## src/rtl/lcd_pkg.sv

```systemverilog
// Shared types and constants for the character-LCD write path.
// The arbiter state encoding, controller timing constants and the default watchdog limit.
package lcd_pkg;

    typedef enum logic [1:0] {
        IDLE  = 2'd0,
        ISSUE = 2'd1,
        HOLD  = 2'd2,
        DONE  = 2'd3
    } arbState_t;

    // Controller delay constants in 50 MHz clock cycles.
    localparam logic [19:0] wait50us = 20'd2500;
    localparam logic [19:0] wait1ms  = 20'd50000;
    localparam logic [19:0] wait5ms  = 20'd250000;
    localparam logic [19:0] wait20ms = 20'd1000000;

    localparam logic [19:0] TIMEOUT_DEFAULT = 20'd5000;

    function automatic logic [1:0] toOneHot(input logic idx);
        return idx ? 2'b10 : 2'b01;
    endfunction

endpackage

```

## src/rtl/lcd_rr_picker.sv

```systemverilog
// Combinational two-way winner selection for the LCD write arbiter.
// Define LCD_ARB_FIXED_PRIO_EN to make requester 0 win every tie instead of round-robin.
module lcd_rr_picker
    import lcd_pkg::*;
(
    input  logic [1:0] reqValid,
    input  logic       rrPtr,
    output logic [1:0] winner
);

    // A lone requester always wins; a tie is settled by rrPtr or by fixed priority.
    always_comb begin
        winner = 2'b00;
        case (reqValid)
            2'b01: winner = 2'b01;
            2'b10: winner = 2'b10;
            2'b11: begin
`ifdef LCD_ARB_FIXED_PRIO_EN
                winner = 2'b01;
`else
                winner = toOneHot(rrPtr);
`endif
            end
            default: winner = 2'b00;
        endcase
    end

endmodule

```

## src/rtl/lcd_write_arbiter.sv

```systemverilog
// Shares the LCD controller write port between two requesters with a per-write watchdog.
// LCD_ARB_FIXED_PRIO_EN selects fixed priority (requester 0) instead of round-robin.
module lcd_write_arbiter
    import lcd_pkg::*;
#(
    parameter logic [19:0] TIMEOUT_CYCLES = TIMEOUT_DEFAULT
) (
    input  logic        clk,
    input  logic        rst,
    input  logic [1:0]  reqValid,
    input  logic [1:0]  reqAddrOrData,
    input  logic [15:0] reqData,
    output logic [1:0]  reqGrant,
    output logic        lcdValid,
    output logic        lcdAddrOrData,
    output logic [7:0]  lcdDataOut,
    input  logic        lcdBusLock,
    input  logic        errClear,
    output logic        timeoutErr,
    output logic        busy
);

    localparam logic [19:0] timeoutLast = TIMEOUT_CYCLES - 20'd1;

    arbState_t   state;
    arbState_t   nextState;
    logic [1:0]  pick;
    logic        winnerIdx;
    logic        rrPtr;
    logic [19:0] timer;
    logic        expire;
    logic        loadWrite;
    logic        timerAtLast;

    lcd_rr_picker uPicker (
        .reqValid (reqValid),
        .rrPtr    (rrPtr),
        .winner   (pick)
    );

    assign timerAtLast = (timer == timeoutLast);
    assign loadWrite   = (state == IDLE) && (nextState == ISSUE);

    // Expiry only counts when the handshake did not advance in the same cycle.
    always_comb begin
        nextState = state;
        expire    = 1'b0;
        case (state)
            IDLE: begin
                if (pick != 2'b00) nextState = ISSUE;
            end
            ISSUE: begin
                if (lcdBusLock) begin
                    nextState = HOLD;
                end else if (timerAtLast) begin
                    expire    = 1'b1;
                    nextState = DONE;
                end
            end
            HOLD: begin
                if (!lcdBusLock) begin
                    nextState = DONE;
                end else if (timerAtLast) begin
                    expire    = 1'b1;
                    nextState = DONE;
                end
            end
            DONE: nextState = IDLE;
            default: nextState = IDLE;
        endcase
    end

    always_ff @(posedge clk or posedge rst) begin
        if (rst) begin
            state <= IDLE;
        end else begin
            state <= nextState;
        end
    end

    // The captured write stays frozen until the next arbitration, so requesters may move on.
    always_ff @(posedge clk or posedge rst) begin
        if (rst) begin
            winnerIdx     <= 1'b0;
            lcdAddrOrData <= 1'b0;
            lcdDataOut    <= 8'h00;
        end else if (loadWrite) begin
            winnerIdx     <= pick[1];
            lcdAddrOrData <= pick[1] ? reqAddrOrData[1] : reqAddrOrData[0];
            lcdDataOut    <= pick[1] ? reqData[15:8] : reqData[7:0];
        end
    end

    always_ff @(posedge clk or posedge rst) begin
        if (rst) begin
            rrPtr <= 1'b0;
        end else if (state == DONE) begin
`ifdef LCD_ARB_FIXED_PRIO_EN
            rrPtr <= 1'b0;
`else
            rrPtr <= ~winnerIdx;
`endif
        end
    end

    always_ff @(posedge clk or posedge rst) begin
        if (rst) begin
            timer <= 20'd0;
        end else if (loadWrite) begin
            timer <= 20'd0;
        end else if (((state == ISSUE) || (state == HOLD)) && (timer != 20'hFFFFF)) begin
            timer <= timer + 20'd1;
        end
    end

    // A fresh timeout takes priority over a simultaneous clear request.
    always_ff @(posedge clk or posedge rst) begin
        if (rst) begin
            timeoutErr <= 1'b0;
        end else if (expire) begin
            timeoutErr <= 1'b1;
        end else if (errClear) begin
            timeoutErr <= 1'b0;
        end
    end

    assign lcdValid = (state == ISSUE);
    assign reqGrant = (state == DONE) ? toOneHot(winnerIdx) : 2'b00;
    assign busy     = (state != IDLE);

endmodule

```

## config.mk

```make
export PLATFORM = ihp-sg13g2
export DESIGN_NAME = lcd_write_arbiter
export DESIGN_NICKNAME = d
export VERILOG_FILES = /design/src/rtl/lcd_pkg.sv /design/src/rtl/lcd_rr_picker.sv /design/src/rtl/lcd_write_arbiter.sv
export SDC_FILE = /design/constraint.sdc
export NUM_CORES = 1
export LEC_CHECK = 0
export ABC_AREA = 1
export BUFFER_PORTS_ARGS = -buffer_cell sg13g2_buf_2
export CAP_MARGIN = 0
export CORE_ASPECT_RATIO = 1.75
export CORE_MARGIN = 35
export CORE_UTILIZATION = 40
export DETAILED_ROUTE_END_ITERATION = 12
export GPL_TIMING_DRIVEN = 0
export SYNTH_ARGS = -nofsm -noshare
export SYNTH_HDL_FRONTEND = slang
export SYNTH_SLANG_ARGS = --single-unit
```

## constraint.sdc

```tcl
create_clock -name clk -period 4.6 [get_ports clk]
set_input_delay 1.38 -clock clk [delete_from_list [all_inputs] [get_ports clk]]
set_output_delay 1.38 -clock clk [all_outputs]
set_load 0.005 [all_outputs]
```

==> results of run 1 <==
==> worst min-delay path: stages (launching register included) <==
cell and delay, ns:
dfrbpq_1 0.18, nand2b_1 0.04, o21ai_1 0.04
==> kinds of logic (layout without fill, tap and decap cells) <==
logic type	after synthesis	count (layout)
DFF	34	34
xor gates and xnor gates	1	1
AOI/OAI and AO/OA	32	32
buffers and inverters	41	108
and+or+nand+nor	144	144
==> cell usage after synthesis (2+ instances only) <==
cell	number
nor2b_1	10
nand2b_1	4
nor3_2	2
nor2_1	29
a21oi_1	15
o21ai_1	6
nand3_1	23
nor4_1	4
inv_1	30
inv_2	2
nand4_1	5
dfrbpq_1	34
a22oi_1	9
buf_1	6
nand2_2	2
nor3_1	11
nand2_1	53
==> power by group <==
part | internal (mW) | total [mW] | switching (mW)
registers | 0.491 | 0.517 | 0.0261
logic | 0.134 | 0.317 | 0.183
clock network | 0.0755 | 0.149 | 0.0737
==> stage by stage <==
step | std cells | hold WS [ns] | setup slack [ns] | util [%]
after CTS | 319 | 0.2943 | 2.187 | 49.59
final | 319 | 0.2947 | 2.177 | 49.59
after detailed placement | 304 | 0.2835 | 1.966 | 47.62
after global placement | 289 | 0.2786 | 2.087 | 46.30
after floorplan | 252 | 0.2717 | 2.423 | -
after global routing | 319 | 0.3185 | 1.932 | 49.59
==> metal layers <==
layer | vias up | track usage [%] | wire length (um)
Metal1 | 980 | - | -
Metal3 | 37 | 5.510 | 2988
Metal4 | 0 | 0 | 228
Metal2 | 832 | 11.87 | 4792
Metal5 | - | 0 | 0
==> state kept, by name, indices dropped and copies added, names as in the netlist <==
register       cells
state              2
lcdAddrOrData      1
timeoutErr         1
timer             20
rrPtr              1
winnerIdx          1
lcdDataOut         8
==> worst paths after layout <==
check	slack [ns]	endpoint
worst max register to register	2.18	timer[7]$_DFFE_PP0P_
min in group asynchronous	1.58	timer[5]$_DFFE_PP0P_
worst min register to register	0.29	timeoutErr$_DFFE_PP0P_
worst max-delay path	2.18	timer[18]$_DFFE_PP0P_
max in group asynchronous	2.44	state[1]$_DFF_PP0_
worst min-delay path	0.29	timeoutErr$_DFFE_PP0P_
==> final cells by class <==
type	count	area, um2
Sequential cell	34	1666
Buffer	9	127.0
Timing Repair Buffer	52	444.5
Fill cell	527	4168
Clock inverter	6	32.66
Inverter	32	177.8
Clock buffer	9	130.6
Multi-Input combinational cell	177	1522
==> metrics.cfg, run 1 <==
[clock_tree]
clk_path_buf_depth=2
cts_hold_buf=0
post_cts_resized=0
cts_tree=done
ctsHtreeMaxLevel=3
numCtsBuffers=9
cts_sinks=34
insertion_delay_ns=0.23
clk_pin_slew_ns=0.04
cts-root-buf=buf_4
cts_setup_buffers=0

[setup_path]
start_kind=input pin
cp_top_family=buffers and inverters
cp-end-kind=flop
path_cells=buf_2 > inv_1 > a21oi_2 > inv_2 > buf_1 > buf_1 > buf_1 > buf_1 > o21ai_1 > nor2_1
cpMostUsedCell=buf_1
r2r_start=timer[0]$_DFFE_PP0P_
criticalPathCategory=in2reg
worstRegToRegCells=12
arrival_ns=2.53
cp_max_fo=8
required_ns=4.70
crit_cells=10
cp-startpoint=reqValid[1]
cp_slowest_stage_delay_ns=0.20
worstPathBufferInverterCount=7
cp_slowest_cell=buf_1

[synth]
synthCells=252
yosysWarnings=1
synth_mux_area_share_pct=0
syn_area_per_cell_um2=13.86
synth_top_area_cell=dfrbpq_1
yosys.area_share.simple_pct=34.13
synth-compound-area-share_pct=9.030
synth_nets=276
synthTopCellsByArea=dfrbpq_1 48%, nand2_1 11%, nor2_1 6.0%, nand3_1 6.0%, inv_1 4.7%
synth_flop_cell=dfrbpq_1
synth_area_um2=3493
synth_comb_area_leader=simple AND/OR/NAND/NOR gates
yosysTopAreaCellShare_pct=47.69
synth_cell_types=24
yosysSeqAreaShare_pct=47.69
ys_seq_elements=34
yosys.area_share.xor_xnor_pct=0.4156

[power_and_ir_drop]
total_power_uw=983.6
worst_ir_drop_vdd_mv=2.473
p_leak_nw=271.8
power_density_nw_per_um2=239.9

[finish]
drive_above_1_share_pct=17.55
final_cell_mix=53 x nand2_1, 37 x buf_2, 36 x inv_1, 34 x dfrbpq_1, 29 x nor2_1
fin_nets=339
antennaDiodeCount=0
areaGrowthSynthToFinish_pct=17.40
postLayoutCellArea_um2=4101
final_common_cell=nand2_1

[drt]
ant_nets=0
viasPerCell=5.796
drc=0
first_pass_iters=4
vias=1849
wl_per_cell_um=25.11
wl_um=8009
drt_iter0_markers=109

[floorplan]
dieArea_um2=27230
rows=31
taps=0
initial_core_util_pct=42.24
io_pins=38
die_w_um=140.6
coreArea_um2=8268
die_h_um=193.6

[timing]
period_share_pct=52.68
rsz0062_at_grt=false
setup_viol=0
fin_setup_tns_ns=0
fin_crit_ns=2.423
tightest_slew_ns=0.3335
timing.slew.headroom_pct=86.70
clock_skew_ns=0.006398
fmaxAchievable_mhz=412.6
slew_viol_final=0
drv_fanout=0
final_hold_viol_count=0

[placement]
portBuffers=37
place_congestion=0.4789
place_area_um2=3937
hpwl_um=6432

[hold_path]
hp-start=timeoutErr$_DFFE_PP0P_
holdPathStages=2
min_path_type=reg2reg

[grt]
grt_max_degree=9
grt_pass1_vias=1868
grt_usage_pct=4.162
antenna_found_initial=0
grt.overflow.total=0
grt_pass1_wl_um=12350

[outcome]
outcome=finished clean

[flow_run]
cap_viol_max_count=0

Note: power is estimated with default switching activity, not from simulation.
==> run 2: changes to the inputs <==
Clock period 4.6 ns to 2.15 ns, I/O delays scaled along.
==> metrics.cfg, run 2 (synthesis results as in run 1) <==
[finish]
reg_top3=timer: 20 flops, lcdDataOut: 8 flops, state: 2 flops
final_util_pct=49.99  ; +0.40 points
fin_nets=343  ; +1.2%
final_common_cell=nand2_1
largest_reg_flops=20  ; unchanged
largest_register=timer
antennaDiodeCount=0  ; unchanged
areaGrowthSynthToFinish_pct=18.34
postLayoutCellArea_um2=4133  ; +0.80%
drive_above_1_share_pct=17.96  ; +0.40 points
final_cell_mix=53 x nand2_1, 39 x buf_2, 36 x inv_1, 34 x dfrbpq_1, 29 x nor2_1

[power_and_ir_drop]
power_density_nw_per_um2=510.3  ; +110%
worst_ir_drop_vdd_mv=5.329  ; +120%
total_power_mw=2.109  ; +110%
p_leak_nw=270.0  ; -0.67%

[timing]
clock_skew_ns=0.005685  ; -0.0007127 ns
fin_hold_ws_ns=0.2948  ; +0.0001070 ns
setup_viol=0  ; unchanged
final_hold_viol_count=0  ; unchanged
fmaxAchievable_mhz=507.4
fin_crit_ns=1.971
timing.slew.headroom_pct=87.68  ; +0.98 points
fin_setup_tns_ns=0  ; unchanged
period_share_pct=91.67
tightest_slew_ns=0.3089  ; -0.02453 ns
slew_viol_final=0  ; unchanged
drv_fanout=0  ; unchanged

[outcome]
outcome=finished clean

[setup_path]
r2r_start=timer[0]$_DFFE_PP0P_
endpoint=timer[7]$_DFFE_PP0P_
cp-startpoint=timer[0]$_DFFE_PP0P_
cp_slowest_cell=dfrbpq_1
cp_max_fo=8  ; unchanged
required_ns=2.26  ; -2.44 ns
cp_slowest_stage_delay_ns=0.24  ; +0.04 ns
cp_top_family=simple AND/OR/NAND/NOR gates
cp-end-kind=flop
worstRegToRegCells=13  ; +1
arrival_ns=2.08  ; -0.45 ns
criticalPathCategory=reg2reg
start_kind=flop
path_cells=nand3_1 > nor3_2 > nand4_1 > buf_2 > nor3_2 > nand4_1 > nand2_2 > buf_8 > buf_2 > buf_16 > buf_1 > nand3_1 > nand2_1
reg2reg_to=timer[7]$_DFFE_PP0P_
crit_cells=13  ; +3
r2r_slack_ns=0.18  ; -2.00 ns
worstPathBufferInverterCount=5  ; -2

[drt]
first_pass_iters=4  ; unchanged
wl_per_cell_um=25.21  ; +0.43%
vias=1884  ; +1.9%
ant_nets=0  ; unchanged
wl_um=8144  ; +1.7%
drt_iter0_markers=110  ; +0.92%
drc=0  ; unchanged
viasPerCell=5.833  ; +0.63%

[clock_tree]
ctsHtreeMaxLevel=3  ; unchanged
numCtsBuffers=9  ; unchanged
cts_hold_buf=0  ; unchanged
cts-root-buf=buf_4
insertion_delay_ns=0.23  ; about the same
cts_tree=done
clk_pin_slew_ns=0.04  ; about the same
cts_sinks=34  ; unchanged
clk_path_buf_depth=2  ; unchanged

[placement]
place_area_um2=3937  ; unchanged
hpwl_um=6432  ; unchanged
portBuffers=37  ; unchanged
place_congestion=0.4789  ; unchanged

[grt]
grt.overflow.total=0  ; unchanged
grt_pass1_vias=1878  ; +0.54%
grt_pass1_wl_um=12380  ; +0.29%
grt_usage_pct=4.177  ; +0.015 points
antenna_found_initial=0  ; unchanged
grt_max_degree=9  ; unchanged

[floorplan]
dieArea_um2=27230  ; unchanged
coreArea_um2=8268  ; unchanged
io_pins=38  ; unchanged
initial_core_util_pct=42.24  ; unchanged
die_w_um=140.6  ; unchanged
die_h_um=193.6  ; unchanged
rows=31  ; unchanged
taps=0  ; unchanged

[hold_path]
min_path_type=reg2reg

[flow_run]
cap_viol_max_count=0  ; unchanged

## run 2: worst reg2reg max path, delay by kind of cell, from the launching register on
family,cells,stage delay [ns]
buffers and inverters,5,0.60
DFF,1,0.24
and+or+nand+nor,8,1.01
## run 2: layer usage
metal   wire (um)  GRT usage (%)  share of wire, %
Metal5          3              0             0.037
Metal2       4790          11.92                59
Metal3       2996          5.523                37
Metal4        353              0               4.3
## run 2: what timing repair did
action / CTS / global route
setup endpoints to repair: 10 / 8
gates resized for setup: 0 / 1
endpoints found under the hold margin: 0 / 0
pin swaps: 2 / 4
setup buffers: 2 / 2
cloned: 0 / 0
## run 2: cell type report
class	count	area, um2
Sequential cell	34	1666
Clock buffer	9	130.6
Buffer	9	127.0
Clock inverter	6	32.66
Timing Repair Buffer	56	477.2
Fill cell	529	4135
Multi-Input combinational cell	177	1522
Inverter	32	177.8
## run 2: how the worst min path moves through the flow
| stage | cells after the start | endpoint | startpoint |
|---|---|---|---|
| 6_report | 2 | timeoutErr$_DFFE_PP0P_ | timeoutErr$_DFFE_PP0P_ |
| 5_1_grt | 2 | lcdDataOut[1]$_DFFE_PP0P_ | lcdDataOut[1]$_DFFE_PP0P_ |
| 4_1_cts | 2 | timeoutErr$_DFFE_PP0P_ | timeoutErr$_DFFE_PP0P_ |
| 3_5_place_dp | 2 | timeoutErr$_DFFE_PP0P_ | timeoutErr$_DFFE_PP0P_ |
| 3_3_place_gp | 2 | timeoutErr$_DFFE_PP0P_ | timeoutErr$_DFFE_PP0P_ |
| 2_1_floorplan | 2 | rrPtr$_DFFE_PP0P_ | rrPtr$_DFFE_PP0P_ |
## run 2: metrics by stage
step           instances  setup WS, ns
6_report             323        0.1792
5_1_grt              323      -0.01080
4_1_cts              321       0.03392
3_5_place_dp         304       -0.2365
3_3_place_gp         289        0.1944
2_1_floorplan        252        0.6684
## run 2: power breakdown
| group | switching [mW] | internal, mW | total, mW |
|---|---|---|---|
| registers | 0.0561 | 1.05 | 1.11 |
| logic | 0.395 | 0.289 | 0.684 |
| clock network | 0.157 | 0.161 | 0.318 |
| total | 0.608 | 1.50 | 2.11 |
==> run 3: changes to the inputs <==
Settings changed: PLACE_DENSITY_LB_ADDON set to 0.2.
==> metrics.cfg, run 3 (synthesis results as in run 1) <==
[finish]
reg_top3=timer: 20 flops, lcdDataOut: 8 flops, state: 2 flops
final_cell_mix=53 x nand2_1, 39 x buf_2, 36 x inv_1, 34 x dfrbpq_1, 29 x nor2_1
final_common_cell=nand2_1
drive_above_1_share_pct=17.85  ; -0.11 points
largest_reg_flops=20  ; unchanged
antennaDiodeCount=0  ; unchanged
final_cells=325  ; +0.62%
largest_register=timer
fin_nets=345  ; +0.58%
areaGrowthSynthToFinish_pct=18.75

[setup_path]
criticalPathCategory=reg2reg
required_ns=2.26  ; about the same
start_kind=flop
arrival_ns=2.10  ; +0.02 ns
cp-end-kind=flop
cp_max_fo=8  ; unchanged

[drt]
ant_nets=0  ; unchanged
drc=0  ; unchanged
wl_um=8267  ; +1.5%
vias=1849  ; -1.9%
wl_per_cell_um=25.44  ; +0.89%
drt_iter0_markers=108  ; -1.8%
first_pass_iters=4  ; unchanged
viasPerCell=5.689  ; -2.5%

[clock_tree]
cts-root-buf=buf_4
cts_tree=done
insertion_delay_ns=0.22  ; about the same
clk_pin_slew_ns=0.04  ; about the same
clk_path_buf_depth=2  ; unchanged
cts_sinks=34  ; unchanged
ctsHtreeMaxLevel=3  ; unchanged
cts_hold_buf=0  ; unchanged
numCtsBuffers=9  ; unchanged

[placement]
place_congestion=0.4983  ; +4.1%
dp_cells=304  ; unchanged
hpwl_um=6538  ; +1.6%
portBuffers=37  ; unchanged

[floorplan]
dieArea_um2=27230  ; unchanged
die_h_um=193.6  ; unchanged
taps=0  ; unchanged
coreArea_um2=8268  ; unchanged
rows=31  ; unchanged
initial_core_util_pct=42.24  ; unchanged
die_w_um=140.6  ; unchanged
io_pins=38  ; unchanged

[timing]
fin_setup_tns_ns=0  ; unchanged
fmaxAchievable_mhz=503.4  ; -0.80%
timing.slew.headroom_pct=87.22  ; -0.46 points
final_hold_viol_count=0  ; unchanged
fin_crit_ns=1.987  ; +0.01584 ns
rsz0062_at_grt=false
drv_fanout=0  ; unchanged
clock_skew_ns=0.008207  ; +0.002522 ns
period_share_pct=92.40  ; +0.74 points
slew_viol_final=0  ; unchanged
setup_viol=0  ; unchanged
tightest_slew_ns=0.3205  ; +0.01156 ns

[grt]
antenna_found_initial=0  ; unchanged
grt_pass1_vias=1761  ; -6.2%
grt_usage_pct=4.166  ; -0.011 points
grt.overflow.total=0  ; unchanged
grt_pass1_wl_um=12120  ; -2.2%
grt_max_degree=9  ; unchanged

[hold_path]
min_path_type=reg2reg

[outcome]
outcome=finished clean

[power_and_ir_drop]
p_leak_nw=275.3  ; +2.0%
total_power_mw=2.127  ; +0.85%
power_density_nw_per_um2=512.8  ; +0.50%
worst_ir_drop_vdd_mv=6.368  ; +20%

[flow_run]
cap_viol_max_count=0  ; unchanged

-- run 3: cell count changes in the layout (fill, tap and decap cells not counted), sizes merged --
cell and delta:
buf +2
-- run 3: final timing paths --
check	start	end	slack, ns	cells past startpoint
worst max-delay path	timer[0]$_DFFE_PP0P_	timer[11]$_DFFE_PP0P_	0.16	13
worst min-delay path	timeoutErr$_DFFE_PP0P_	timeoutErr$_DFFE_PP0P_	0.29	2
worst max register to register	timer[0]$_DFFE_PP0P_	timer[11]$_DFFE_PP0P_	0.16	13
worst min register to register	timeoutErr$_DFFE_PP0P_	timeoutErr$_DFFE_PP0P_	0.29	2
max in group asynchronous	rst	lcdDataOut[1]$_DFFE_PP0P_	0.79	5
min in group asynchronous	rst	lcdDataOut[7]$_DFFE_PP0P_	0.79	3
-- run 3: power breakdown --
group	switching, mW	internal (mW)
registers	0.0551	1.05
logic	0.408	0.289
clock network	0.163	0.162
total	0.626	1.50
-- run 3: critical path: stages, from the launching register on --
cell      delay (ns)
dfrbpq_1        0.24
nand3_1         0.18
nor3_2          0.15
nand4_1         0.13
buf_2           0.11
nor3_2          0.11
nand4_1         0.20
nand2_2         0.09
buf_8           0.09
buf_2           0.14
buf_16          0.10
buf_1           0.16
nand3_1         0.11
nand2_1         0.05
-- run 3: final cells by class --
type	count	area, um2
clock inverters	6	32.66
plain buffers	9	127.0
fillers	503	4121
flip-flops and latches	34	1666
inverters	32	177.8
multi-input cells	177	1522
clock buffers	9	130.6
repair buffers	58	491.7
-- run 3: through the flow --
step | setup WS [ns] | hold slack (ns) | instance area, um2 | utilization (%)
global route | 0.02931 | 0.3116 | 4148 | 50.16
global placement | 0.2198 | 0.2773 | 3828 | 46.30
detailed placement | -0.2622 | 0.2835 | 3937 | 47.62
CTS | 0.02531 | 0.2948 | 4124 | 49.88
finish | 0.1633 | 0.2918 | 4148 | 50.16
floorplan | 0.6684 | 0.2717 | 3493 | -
-- run 3: layer usage --
layer / GRT usage (%) / routed length (um) / vias to the layer above
Metal3: 5.497 / 3079 / 38
Metal5: 0 / 0 / -
Metal4: 0 / 296 / 0
Metal1: - / - / 992
Metal2: 11.90 / 4891 / 819
-- run 3: timing repair --
item,CTS,global route
setup buffers,3,3
resized for setup,0,1
endpoints found under the setup margin,11,8
cloned,0,0
pin swaps,3,2
hold endpoints to repair,0,0
